[src/rtl/ice40_accum_chain.sv]
// Registered WIDTH-bit load/add/subtract accumulator built on a ripple chain of
// LUT4(16'h9696)+CARRY full-adder cells. Define ICE40_ACCUM_SAT_EN to clamp on signed overflow.
module ice40_accum_chain #(
    parameter int          WIDTH = 8,              // legal range 2..32
    parameter logic [31:0] INIT  = 32'h0000_0000
) (
    input  logic             CLK,
    input  logic             RESET,
    input  logic             EN,
    input  logic [1:0]       MODE,
    input  logic [WIDTH-1:0] I,
    input  logic             CIN,
    output logic [WIDTH-1:0] O,
    output logic             COUT,
    output logic             Z,
    output logic             OVF
);

    typedef enum logic [1:0] {
        MODE_HOLD = 2'b00,
        MODE_LOAD = 2'b01,
        MODE_ADD  = 2'b10,
        MODE_SUB  = 2'b11
    } mode_e;

    localparam logic [WIDTH-1:0] INIT_C   = INIT[WIDTH-1:0];
    localparam logic [15:0]      LUT_INIT = 16'h9696;

    // SB_LUT4 truth-table lookup; with I3 tied low, 16'h9696 is a 3-input XOR.
    function automatic logic sb_lut4(input logic [15:0] init, input logic i0, input logic i1,
                                     input logic i2, input logic i3);
        return init[{i3, i2, i1, i0}];
    endfunction

    // SB_CARRY: majority of the two operands and the incoming carry.
    function automatic logic sb_carry(input logic i0, input logic i1, input logic ci);
        return (i0 & i1) | ((i0 | i1) & ci);
    endfunction

    logic [WIDTH-1:0] acc_r;
    logic             cout_r;
    logic             z_r;
    logic             ovf_r;

    logic             is_sub_s;
    logic [WIDTH-1:0] op_b_s;
    logic             chain_cin_s;
    logic [WIDTH-1:0] sum_s;
    logic             carry_msb_in_s;
    logic             carry_out_s;
    logic             ovf_v_s;
    logic [WIDTH-1:0] arith_s;
    logic [WIDTH-1:0] acc_next_s;
    logic             cout_next_s;
    logic             ovf_next_s;

    assign is_sub_s = (MODE == MODE_SUB);

    // Fabric inversion of operand and carry-in ahead of the chain for subtraction.
    always_comb begin
        if (is_sub_s) begin
            op_b_s      = ~I;
            chain_cin_s = ~CIN;
        end else begin
            op_b_s      = I;
            chain_cin_s = CIN;
        end
    end

    // Ripple chain of WIDTH full-adder cells between the accumulator and its next state.
    always_comb begin : chain_comb
        logic [WIDTH:0] c_v;
        c_v[0] = chain_cin_s;
        for (int i = 0; i < WIDTH; i++) begin
            sum_s[i]  = sb_lut4(LUT_INIT, acc_r[i], op_b_s[i], c_v[i], 1'b0);
            c_v[i+1]  = sb_carry(acc_r[i], op_b_s[i], c_v[i]);
        end
        carry_msb_in_s = c_v[WIDTH-1];
        carry_out_s    = c_v[WIDTH];
    end

    assign ovf_v_s = carry_msb_in_s ^ carry_out_s;

`ifdef ICE40_ACCUM_SAT_EN
    // Clamp to the signed limit; a set sum MSB on overflow means the true result was positive.
    always_comb begin
        if (ovf_v_s) begin
            if (sum_s[WIDTH-1]) begin
                arith_s = {1'b0, {(WIDTH-1){1'b1}}};
            end else begin
                arith_s = {1'b1, {(WIDTH-1){1'b0}}};
            end
        end else begin
            arith_s = sum_s;
        end
    end
`else
    // Plain two's-complement wrap.
    always_comb begin
        arith_s = sum_s;
    end
`endif

    // Next-state selection by operation mode.
    always_comb begin
        acc_next_s  = acc_r;
        cout_next_s = cout_r;
        ovf_next_s  = ovf_r;
        case (mode_e'(MODE))
            MODE_HOLD: begin
                acc_next_s  = acc_r;
                cout_next_s = cout_r;
                ovf_next_s  = ovf_r;
            end
            MODE_LOAD: begin
                acc_next_s  = I;
                cout_next_s = 1'b0;
                ovf_next_s  = 1'b0;
            end
            MODE_ADD, MODE_SUB: begin
                acc_next_s  = arith_s;
                cout_next_s = carry_out_s;
                ovf_next_s  = ovf_r | ovf_v_s;
            end
            default: begin
                acc_next_s  = acc_r;
                cout_next_s = cout_r;
                ovf_next_s  = ovf_r;
            end
        endcase
    end

    // State registers; reset wins over enable, Z tracks the value being written to O.
    always_ff @(posedge CLK) begin
        if (RESET) begin
            acc_r  <= INIT_C;
            cout_r <= 1'b0;
            ovf_r  <= 1'b0;
            z_r    <= (INIT_C == {WIDTH{1'b0}});
        end else if (EN) begin
            acc_r  <= acc_next_s;
            cout_r <= cout_next_s;
            ovf_r  <= ovf_next_s;
            z_r    <= (acc_next_s == {WIDTH{1'b0}});
        end
    end

    assign O    = acc_r;
    assign COUT = cout_r;
    assign Z    = z_r;
    assign OVF  = ovf_r;

endmodule

[config.mk]
export PLATFORM = ihp-sg13g2
export DESIGN_NAME = ice40_accum_chain
export DESIGN_NICKNAME = d
export VERILOG_FILES = /design/src/rtl/ice40_accum_chain.sv
export SDC_FILE = /design/constraint.sdc
export NUM_CORES = 1
export LEC_CHECK = 0
export BUFFER_PORTS_ARGS = -buffer_cell sg13g2_buf_1
export CORE_ASPECT_RATIO = 1.2
export CORE_MARGIN = 22
export CORE_UTILIZATION = 62
export CTS_BUF_LIST = sg13g2_buf_4
export DETAILED_ROUTE_END_ITERATION = 10
export PLACE_DENSITY = 0.82
export SYNTH_ARGS = -nofsm -noshare
export SYNTH_HDL_FRONTEND = slang
export SYNTH_SLANG_ARGS = --single-unit
[constraint.sdc]
create_clock -name CLK -period 3 [get_ports CLK]
set_clock_uncertainty 0.05 [all_clocks]
set_input_delay 0.45 -clock CLK [delete_from_list [all_inputs] [get_ports CLK]]
set_output_delay 0.45 -clock CLK [all_outputs]
set_load 0.01 [all_outputs]
Yosys cells after proc, flatten, opt, wreduce, memory -nomap -nowiden
Memory sizes are Yosys's and may differ from the RTL's.
Index checks and enable logic that the tools add are counted.
W data, S select, Z words.

operators by class
  bitwise logic cells = 37
  eq/ne operators = 3
  reductions and logical operators = 4
  $lt $le $gt $ge = 8
  muxes and demuxes = 13

operators with widths
  operator              count
  $lt A3 B5 Y1 const B  8
  $pmux W8 S3           1
  $or A1 B1 Y1          17
  $and A1 B1 Y1         16
  $mux W1               9
  $logic_not A8 Y1      1
  $mux W8               1
  $not A8 Y8            1
  $eq A2 B2 Y1 const B  2
  $pmux W1 S2           2
  $eq A2 B1 Y1 const B  1
  $logic_not A2 Y1      1
  $not A1 Y1            2
  $reduce_and A2 Y1     1
  $reduce_or A2 Y1      1
  $xor A1 B1 Y1         1

storage, ports and cells
  ROM bits = 64
  register bits = 11
  memories kept = 8
  logic and storage cells = 77

memory list
  memory            depth  bits a word  read ports  clocked after memory_dff  write ports  line  RTL
  (name not given)  8      1            1           0                         0            32    return init[{i3, i2, i1, i0}];
  (name not given)  8      1            1           0                         0            32
  (name not given)  8      1            1           0                         0            32
  (name not given)  8      1            1           0                         0            32
  (name not given)  8      1            1           0                         0            32
  (name not given)  8      1            1           0                         0            32
  2 more memories   --     --           --          --                        --           --

Logic depth before layout (Yosys ltp)
Gate-level depths: netlist (run 1).

  depth in word-level cells = 22
  depth in mapped cells = 12

Worst setup path after synthesis (run 1)
No wires, ideal clock.

  kind = input port to flip-flop
  from = input MODE[1]
  to = register z_r, in the netlist Z
  required time = 2.826 ns
  arrival = 2.133 ns
  setup slack = 0.693 ns
  stages = 12
  library setup time = 0.124 ns
  path buffers = 2
  cells stage by stage = buf_8 -> nand2_2 -> a221oi_1 -> buf_4 -> nand3_1 -> nand4_1 -> nand4_1 -> o21ai_1 -> nor2_2 -> mux2_1 -> nor4_2 -> o21ai_1

on the way
  longest elaborated chain between the ends = 21
  elaborated cells on any way between the ends = 53
  those cells by class = 3 x eq/ne; 11 x mux; 28 x bitwise; 3 x reduce/logical; 8 x memory

RTL lines
  element                        line     RTL
  from (decl)                    10       input logic [1:0] MODE,
  $eq A2 B2 Y1                   57, 109
  $mux W8                        61       if (is_sub_s) begin
  $or A1 B1 Y1                   37       return (i0 & i1) | ((i0 | i1) & ci);
  $and A1 B1 Y1                  37
  $or A1 B1 Y1                   37
  $and A1 B1 Y1                  37
  $or A1 B1 Y1                   37
  $and A1 B1 Y1                  37
  (+5 left out)                  --
  $and A1 B1 Y1                  37
  $or A1 B1 Y1                   37
  $and A1 B1 Y1                  37
  $or A1 B1 Y1                   37
  $mem_v2 Z8 W1                  --
  $mux W1 (not written as such)  32
  $pmux W8 S3 (*)                109      case (mode_e'(MODE))
  $logic_not A8 Y1 (*)           144      z_r <= (acc_next_s == {WIDTH{1'b0}});
  to (signal assigned)           139      z_r <= (INIT_C == {WIDTH{1'b0}});
  to (signal assigned)           144
  to (decl)                      42       logic z_r;

Mark *: on every way between the ends. The rest lies on a longest branch, timed or not. The select of a mux whose other input is x is not followed.
A chain may end at the register's enable or synchronous reset.

Final worst setup path (run 1)
  from = input MODE[1]
  to = register ovf_r, in the netlist OVF

on the way
  longest elaborated chain between the ends = 22
  elaborated cells on any way between the ends = 44
  those cells by class = 3 x eq/ne; 3 x mux; 35 x bitwise; 3 x reduce/logical

RTL lines
  element               line     RTL
  $eq A2 B2 Y1          57, 109
  $mux W8               61
  $or A1 B1 Y1          37
  $and A1 B1 Y1         37
  $or A1 B1 Y1          37
  $and A1 B1 Y1         37
  $or A1 B1 Y1          37
  $and A1 B1 Y1         37
  (+6 left out)         --
  $or A1 B1 Y1          37
  $and A1 B1 Y1         37
  $or A1 B1 Y1          37
  $and A1 B1 Y1         37
  $or A1 B1 Y1          37
  $xor A1 B1 Y1         82       assign ovf_v_s = carry_msb_in_s ^ carry_out_s;
  $or A1 B1 Y1          123      ovf_next_s = ovf_r | ovf_v_s;
  $pmux W1 S2           109
  to (signal assigned)  143      ovf_r <= ovf_next_s;
  to (decl)             43       logic ovf_r;

Several ways; a longest one is shown, not always the timed one.

==> results of run 1 <==
[registers in the layout (all words and copies together) (netlist names)]
| name | count |
|---|---|
| O | 8 |
| Z | 1 |
| OVF | 1 |
| COUT | 1 |
[cell type report]
| cell class | count | share of cell area [%] |
|---|---|---|
| Clock buffer | 3 | 1.24 |
| Clock inverter | 1 | 0.156 |
| Tie cell | 11 | 2.28 |
| Timing Repair Buffer | 53 | 11.0 |
| Multi-Input combinational cell | 226 | 67.9 |
| Inverter | 13 | 2.02 |
| Sequential cell | 11 | 15.4 |
[worst max-delay path, delay by kind of cell]
family	cells	cell delay (ps)
muxes	1	170
and+or+nand+nor	5	800
buffers and inverters	2	290
AOI/OAI and AO/OA	4	740
[per-layer routing]
| layer | vias to the layer above | share of wire, % | track usage [%] |
|---|---|---|---|
| Metal1 | 1052 | - | - |
| Metal2 | 934 | 51 | 18.3 |
| Metal3 | 74 | 44 | 10.7 |
| Metal4 | 0 | 5.0 | 0 |
| Metal5 | - | 0 | 0 |
[cell families after synthesis]
family,count (synthesis)
compound gates,62
xor+xnor,13
buf+inv,36
flops,11
mux,17
other cells,1
simple gates,134
[layout by cell type (no fill, tap or decap)]
cell	instances
and2_1	6
nand3b_1	4
nand2_1	27
nor3_1	11
nor2_1	33
nand4_1	9
xor2_1	7
nand2b_1	3
o21ai_1	24
nor4_2	1
or2_1	1
or4_1	4
nand3_1	13
dfrbpq_1	11
xnor2_1	6
a22oi_1	5
buf_1	53
nand2_2	1
or3_1	2
a221oi_1	5
nor4_1	2
nor2b_1	7
a21o_1	3
inv_1	14
and3_1	3
buf_4	3
a21oi_1	25
mux2_1	15
and4_1	6
nor2_2	1
tiehi	11
mux4_1	2
[metrics by stage]
stage	total power (µW)	setup slack (ps)	hold WS, ps
floorplan	378	693	257
global placement	418	508	250
detailed placement	421	413	258
CTS	495	590	271
global route	526	412	284
finish	496	546	268
[how the worst min path moves through the flow]
stage / slack, ps / depth (start not counted) / startpoint / to
after global placement: 250 / 2 / COUT / COUT
after global routing: 280 / 2 / COUT / COUT
final: 270 / 2 / COUT / COUT
after detailed placement: 260 / 2 / COUT / COUT
after floorplan: 260 / 2 / COUT / COUT
after CTS: 270 / 2 / COUT / COUT
[power by group]
part	total [µW]	switching, µW	internal, µW
Clock	74.8	36.9	37.9
Combinational	203	114	88.4
Sequential	219	8.08	211
Total	496	159	337
==> results.ini, run 1 <==
[timing]
max_freq_mhz = 407
drv_slew = 0
period_share_pct = 81.8
worstMarginPinSlew_ps = 263
finalSetupViolations = 0
grt_setup_unrepaired = no
hold_violations = 0
slew_headroom_pct = 89.5
drv_fanout = 0
min_period_ps = 2450
tns_ps = 0

[logic_synthesis]
yosys-top-cells-area = dfrbpq_1 17%, mux2_1 8.5%, nor2_1 7.5%, a21oi_1 7.1%, o21ai_1 6.8%
ys_warn_count = 1
synthCells = 274
syn_area_per_cell_um2 = 11.7
synth_comb_area_leader = simple AND/OR/NAND/NOR gates
synth-simple-area-share_pct = 38.4
synth_area_um2 = 3200
yosysTopAreaCell = dfrbpq_1
synth-compound-area-share_pct = 19.0
synth_common_cells = 33 x nor2_1, 27 x nand2_1, 25 x a21oi_1
ys_ff_latch = 11
seq_area_frac_synth_pct = 16.8
synthXorXnorAreaFrac_pct = 5.89
ys_types = 34
synth_ff_type = dfrbpq_1
synth_top_cell_area_share_pct = 16.8
synthMuxAreaShare_pct = 10.9
yosysMostFrequentCell = nor2_1

[route]
first_iter_violations = 92
finalWirelength_um = 6710
drtPass1Iterations = 4
wl_metal3_um = 2950
metal2Wirelength_um = 3430
wl_metal4_um = 337
drc_errors = 0
avgViaCountPerCell = 6.48
vias = 2060
ant_nets = 0
routedWlPerCell_um = 21.1

[critical_path]
reg2reg_from = O[0]
reg2reg_slack_ps = 790
worst_path_max_delay_cell = a221oi_1
worst_ep_arrival_time_ps = 2440
endpoint = OVF
worst_path_largest_cell_delay_ps = 270
criticalPathCategory = in2reg
regToRegEndpoint = OVF
setup.worst_path.end_class = flop
ff2ff_path_depth = 11
crit_chain = buf_1 > nand2_2 > a221oi_1 > nand3_1 > nand4_1 > nand4_1 > o21ai_1 > nor2_2 > buf_1 > mux2_1 > o21ai_1 > a221oi_1
required_ps = 2980
cp-startpoint = MODE[1]
start_kind = input pin
cp_max_fo = 8

[clock_network]
cts.repair.resized = 0
cts_setup_buffers = 0
path_clk_slew_ps = 40
cts.path.max_buffers = 2
clkLatencyLatePin_ps = 180
clock_sinks = 11
h-tree-depth = 1
hold_buffers = 0
cts_tree = built
numCtsBuffers = 3
ctsRootBufferMaster = buf_4

[global_route]
grt_max_degree = 9
grt_pass1_wl_um = 11200
grt_pass1_vias = 1956
antenna_found_initial = 0
track_usage_pct = 7.01
overflow = 0

[floorplan]
ios = 25
well_tap_count = 0
core_um2 = 4940
die_w_um = 110
start_util_pct = 64.9
dieArea_um2 = 13500
rows = 20
die_y_um = 123

[final_layout]
fin_cells = 318
finish.instance_area_um2 = 3500
nets = 333
syn_to_final_growth_pct = 9.29
multi_input_comb_area_um2 = 2380
layout-drive-gt1-share_pct = 1.89
postLayoutCoreUtil_pct = 70.9
regArea_um2 = 539
fillers = 269
antenna_cells = 0

[power_and_ir_drop]
p_per_area_nw_per_um2 = 142
leakage_uw = 0.102
ir_drop_mv = 1.39

[placement]
placedInstanceArea_um2 = 3450
dp_hpwl_um = 5380
place.gp.congestion = 0.505
io_buffers = 24
dpl.cell_count = 314

[outcome]
status = complete, no violations

[hold_path]
hp-class = reg2reg

[job]
cap_violations = 0

Note: power is estimated with default switching activity, not from simulation.
==> run 2: changes to the inputs <==
==> constraint.sdc (replaced) <==
create_clock -name CLK -period 2.3 [get_ports CLK]
set_clock_uncertainty 0.05 [all_clocks]
set_input_delay 0.345 -clock CLK [delete_from_list [all_inputs] [get_ports CLK]]
set_output_delay 0.345 -clock CLK [all_outputs]
set_load 0.01 [all_outputs]
==> run 2 against run 1 <==
Final cell count rose by 2.8%. Flip-flop and latch count did not move. Critical path depth rose by 2. First-iteration DRC count fell by 6.5%. Die area did not move. Via count rose by 2.2%. Design area rose by 2.1%. Critical path type unchanged. Critical endpoint is now Z. Highest routed layer is now Metal5.
==> results.ini, run 2 (synthesis gave the netlist of run 1 again) <==
[outcome]
status = complete, no violations

[placement]
dp_hpwl_um = 5540  ; +3.1%
io_buffers = 24  ; unchanged
placedInstanceArea_um2 = 3500  ; +1.5%
place.gp.congestion = 0.493  ; -2.5%

[global_route]
antenna_found_initial = 0  ; unchanged
track_usage_pct = 7.12  ; +0.11 points
metal4_usage_pct = 0  ; unchanged
grt_pass1_wl_um = 11500  ; +2.6%
busiest_layer = Metal2
grt_max_degree = 9  ; unchanged
metal3_usage_pct = 10.2  ; -0.50 points
overflow = 0  ; unchanged
grt_pass1_vias = 1964  ; +0.41%
grt_util_metal2_pct = 19.5  ; +1.2 points

[critical_path]
setup.worst_path.end_class = flop
cp_num_buf_inv = 4  ; +2
cp_top_family = simple AND/OR/NAND/NOR gates
worst_path_max_delay_cell = a221oi_1
crit_chain = buf_2 > nand2_2 > a221oi_1 > buf_2 > nand3_1 > nand4_1 > nand4_1 > buf_2 > o21ai_1 > buf_1 > or4_1 > nand4_1 > nor4_2 > o21ai_1
worst_ep_arrival_time_ps = 2120  ; -320 ps
worst_path_largest_cell_delay_ps = 170  ; -100 ps
cp-startpoint = MODE[0]
start_kind = input pin
criticalPathCategory = in2reg
required_ps = 2310  ; -670 ps
cp_max_fo = 8  ; unchanged
reg2reg_from = O[0]

[hold_path]
min_from = OVF
hp-class = reg2reg

[route]
finalWirelength_um = 6910  ; +2.9%
avgViaCountPerCell = 6.44  ; -0.63%
wl_metal3_um = 2880  ; -2.3%
ant_nets = 0  ; unchanged
drc_errors = 0  ; unchanged
metal2Wirelength_um = 3630  ; +5.8%
wl_metal4_um = 358  ; +6.2%
vias = 2105  ; +2.2%
drtPass1Iterations = 4  ; unchanged
first_iter_violations = 86  ; -6.5%
routedWlPerCell_um = 21.1  ; about the same

[final_layout]
antenna_cells = 0  ; unchanged
layout_commonest_cell = buf_1
fillers = 268  ; -0.37%
layout-drive-gt1-share_pct = 3.06  ; +1.2 points
finish.instance_area_um2 = 3570  ; +2.1%
syn_to_final_growth_pct = 11.6
largest_register_ffs = 8  ; unchanged
final_cell_mix = 58 x buf_1, 33 x nor2_1, 27 x nand2_1, 25 x a21oi_1, 24 x o21ai_1
nets = 342  ; +2.7%
postLayoutCoreUtil_pct = 72.4  ; +1.5 points

[clock_network]
numCtsBuffers = 3  ; unchanged
path_clk_slew_ps = 40  ; about the same
cts.path.max_buffers = 2  ; unchanged
cts_tree = built
clkLatencyLatePin_ps = 170  ; about the same
hold_buffers = 0  ; unchanged
ctsRootBufferMaster = buf_4
h-tree-depth = 1  ; unchanged
clock_sinks = 11  ; unchanged

[timing]
tns_ps = 0  ; unchanged
worstMarginPinSlew_ps = 256  ; -7.05 ps
max_freq_mhz = 473
drv_fanout = 0  ; unchanged
min_period_ps = 2120
grt_setup_unrepaired = no
drv_slew = 0  ; unchanged
slew_headroom_pct = 89.8  ; +0.28 points
finalSetupViolations = 0  ; unchanged
period_share_pct = 92.0
hold_violations = 0  ; unchanged

[job]
cap_violations = 0  ; unchanged

[power_and_ir_drop]
leakage_uw = 0.0971  ; -4.6%
ir_drop_mv = 2.41  ; +74%
p_clk_share_pct = 14.5  ; -0.6 points
p_comb_share_pct = 41.7  ; +0.9 points
p_per_area_nw_per_um2 = 182  ; +29%
p_sw_uw = 207  ; +30%
power_frac_seq_pct = 43.9  ; -0.2 points
switching_share_pct = 31.7  ; -0.30 points
power.internal_uw = 445  ; +32%

[floorplan]
start_util_pct = 64.9  ; unchanged
ios = 25  ; unchanged
core_um2 = 4940  ; unchanged
dieArea_um2 = 13500  ; unchanged
well_tap_count = 0  ; unchanged
die_w_um = 110  ; unchanged
rows = 20  ; unchanged
die_y_um = 123  ; unchanged

## run 2: power groups by stage
stage	sequential, µW	combinational, µW	clock (µW)
floorplan	291	203	0
global placement	289	261	0
detailed placement	289	266	0
CTS	286	267	96.3
global route	288	299	102
finish	286	272	94.2
## run 2: worst reg2reg max path, delay by kind of cell (launching register included)
family | cells | stage delay, ps
AOI/OAI and AO/OA | 3 | 380
buffers and inverters | 4 | 450
DFF | 1 | 220
and+or+nand+nor | 6 | 770
## run 2: routing by layer
metal   share of wire, %  up-vias
Metal3                42       82
Metal5              0.61        -
Metal2                53      943
Metal4               5.2        6
Metal1                 -     1074
## run 2: area by class of cell
| type | instances | area (µm²) | area share (%) |
|---|---|---|---|
| Clock inverter | 1 | 5.44 | 0.152 |
| Multi-Input combinational cell | 226 | 2380 | 66.5 |
| Clock buffer | 3 | 43.5 | 1.22 |
| Inverter | 13 | 70.8 | 1.98 |
| Tie cell | 11 | 79.8 | 2.23 |
| Sequential cell | 11 | 539 | 15.1 |
| Timing Repair Buffer | 62 | 457 | 12.8 |
## run 2: worst paths after layout
path / endpoint / slack (ps) / cells after the start
setup / recovery: Z / 180 / 14
hold / removal: OVF / 260 / 2
setup reg to reg: Z / 310 / 13
hold reg to reg: OVF / 260 / 2
## run 2: through the flow
step	power, µW	worst slack [ps]	hold WS, ps	std cells
after floorplan	493	98.4	257	284
final	652	184	257	327
after global routing	689	39.5	280	327
after global placement	550	-78.7	251	321
after CTS	649	34.1	263	325
after detailed placement	555	-151	250	321
## run 2: repair_timing
item	4_1_cts	5_1_grt
setup endpoints to repair	0	5
gates resized for setup	0	1
setup buffers	0	2
endpoints found under the hold margin	0	0
==> run 3: changes to the inputs <==
--- a/config.mk
+++ b/config.mk
@@ -7,11 +7,11 @@
 export LEC_CHECK = 0
 export BUFFER_PORTS_ARGS = -buffer_cell sg13g2_buf_1
 export CORE_ASPECT_RATIO = 1.2
-export CORE_MARGIN = 22
 export CORE_UTILIZATION = 62
 export CTS_BUF_LIST = sg13g2_buf_4
 export DETAILED_ROUTE_END_ITERATION = 10
 export PLACE_DENSITY = 0.82
+export REMOVE_ABC_BUFFERS = 1
 export SYNTH_ARGS = -nofsm -noshare
 export SYNTH_HDL_FRONTEND = slang
 export SYNTH_SLANG_ARGS = --single-unit
==> run 3 against run 2 <==
Non-clock buffer count grew 1. Clock power grew 1%. Register-to-register slack lost 50 ps. Critical path type unchanged. Largest cell class unchanged. Highest routed layer is now Metal4.
==> results.ini, run 3 (synthesis gave the netlist of run 1 again) <==
[route]
drc_errors = 0  ; unchanged
first_iter_violations = 77  ; -10%
routedWlPerCell_um = 19.0  ; -10%
avgViaCountPerCell = 6.09  ; -5.4%
drtPass1Iterations = 4  ; unchanged
vias = 1997  ; -5.1%
ant_nets = 0  ; unchanged
finalWirelength_um = 6220  ; -10%

[global_route]
grt_max_degree = 9  ; unchanged
overflow = 0  ; unchanged
track_usage_pct = 7.44  ; +0.32 points
antenna_found_initial = 0  ; unchanged
grt_pass1_vias = 1806  ; -8.0%
grt_pass1_wl_um = 9860  ; -14%

[clock_network]
hold_buffers = 0  ; unchanged
cts.path.max_buffers = 2  ; unchanged
clkLatencyLatePin_ps = 180  ; about the same
h-tree-depth = 1  ; unchanged
path_clk_slew_ps = 50  ; about the same
numCtsBuffers = 3  ; unchanged
ctsRootBufferMaster = buf_4
clock_sinks = 11  ; unchanged
cts_tree = built

[floorplan]
well_tap_count = 0  ; unchanged
dieArea_um2 = 11400  ; -15%
ios = 25  ; unchanged
core_um2 = 4940  ; unchanged
rows = 20  ; unchanged
die_w_um = 101  ; -8.2%
die_y_um = 114  ; -7.3%
start_util_pct = 64.9  ; unchanged

[final_layout]
nets = 343  ; +0.29%
multi_input_comb_area_um2 = 2380  ; +0.23%
fin_cells = 328  ; +0.31%
final_cell_mix = 62 x buf_1, 33 x nor2_1, 27 x nand2_1, 24 x o21ai_1, 24 x a21oi_1
regArea_um2 = 539  ; unchanged
syn_to_final_growth_pct = 11.8
layout-drive-gt1-share_pct = 2.44  ; -0.62 points
antenna_cells = 0  ; unchanged
layout_commonest_cell = buf_1
fillers = 265  ; -1.1%
largest_register_ffs = 8  ; unchanged
postLayoutCoreUtil_pct = 72.5  ; +0.15 points

[power_and_ir_drop]
power.internal_uw = 444  ; -0.16%
power_uw = 646  ; -0.92%
p_comb_share_pct = 41.0  ; -0.7 points
switching_share_pct = 31.2  ; -0.52 points
p_per_area_nw_per_um2 = 180  ; -1.1%
ir_drop_mv = 2.77  ; +15%
p_sw_uw = 202  ; -2.6%
power_frac_seq_pct = 44.3  ; +0.4 points
p_clk_share_pct = 14.7  ; +0.2 points
leakage_uw = 0.0987  ; +1.7%

[timing]
drv_fanout = 0  ; unchanged
min_period_ps = 2170  ; +49.9 ps
hold_violations = 0  ; unchanged
max_freq_mhz = 462  ; -2.3%
drv_slew = 0  ; unchanged
slew_headroom_pct = 89.9  ; about the same
finalSetupViolations = 0  ; unchanged
hold_ws_ps = 257  ; -0.0830 ps
period_share_pct = 94.2  ; +2.2 points
worstMarginPinSlew_ps = 254  ; -1.63 ps

[critical_path]
cp_max_fo = 6  ; -2
required_ps = 2310  ; about the same
endpoint = Z
setup.worst_path.end_class = flop
ff2ff_path_depth = 11  ; -2
worst_path_largest_cell_delay_ps = 230  ; +60 ps
criticalPathCategory = in2reg
reg2reg_slack_ps = 260  ; -50 ps
crit_chain = buf_1 > buf_1 > buf_1 > a21oi_1 > nor3_1 > o21ai_1 > nand4_1 > nand4_1 > o21ai_1 > buf_2 > or4_1 > nand4_1 > nor4_2 > o21ai_1
cp-startpoint = MODE[0]
regToRegEndpoint = Z
worst_path_max_delay_cell = nand4_1
reg2reg_from = O[0]
worst_ep_arrival_time_ps = 2170  ; +50 ps
start_kind = input pin

[outcome]
status = complete, no violations

[job]
cap_violations = 0  ; unchanged

[placement]
dpl.cell_count = 322  ; +0.31%
place.gp.congestion = 0.477  ; -3.2%
io_buffers = 24  ; unchanged
dp_hpwl_um = 5100  ; -8.0%

[hold_path]
hp-class = reg2reg

## run 3: cell types whose count changed in the layout (fill, tap and decap cells not counted), sizes merged
cell  change
buf       +1
## run 3: through the flow
step                      setup WS [ps]  cell area (µm²)  setup TNS [ps]
after floorplan                    -155             3070            -418
after global placement             26.5             3510               0
after detailed placement          -53.6             3510            -112
after CTS                           132             3560               0
after global routing             -0.386             3580          -0.386
final                               134             3580               0
## run 3: layout make-up
type                            count  area share, %
Clock buffer                        3           1.22
Clock inverter                      1          0.152
Inverter                           13           1.98
Multi-Input combinational cell    226           66.5
Sequential cell                    11           15.1
Tie cell                           11           2.23
Timing Repair Buffer               63           12.8
## run 3: per-layer routing
| layer | routed length, µm | GRT usage (%) | share of wire, % |
|---|---|---|---|
| Metal2 | 3380 | 19.6 | 54 |
| Metal3 | 2480 | 10.8 | 40 |
| Metal4 | 357 | 0.385 | 5.7 |
| Metal5 | 0 | 0 | 0 |
## run 3: power by group through the flow
stage	Clock [µW]	Sequential [µW]	Combinational, µW
2_1_floorplan	0	295	171
3_3_place_gp	0	290	256
3_5_place_dp	0	290	261
4_1_cts	95.4	287	262
5_1_grt	102	288	293
6_report	95.1	286	265
## run 3: worst min path at each step
stage | start | end | slack [ps] | cells after the start
after global placement | OVF | OVF | 250 | 2
final | OVF | OVF | 260 | 2
after floorplan | OVF | OVF | 250 | 2
after global routing | OVF | OVF | 280 | 2
after CTS | OVF | OVF | 260 | 2
after detailed placement | OVF | OVF | 250 | 2
## run 3: critical path: cells and delay by family
| kind | cells | cell delay (ps) |
|---|---|---|
| and+or+nand+nor | 6 | 810 |
| buffers and inverters | 4 | 510 |
| AOI/OAI and AO/OA | 4 | 510 |
## run 3: repair_timing
action | 4_1_cts | 5_1_grt
resized for setup | 0 | 1
setup endpoints to repair | 0 | 2
setup buffers | 0 | 2
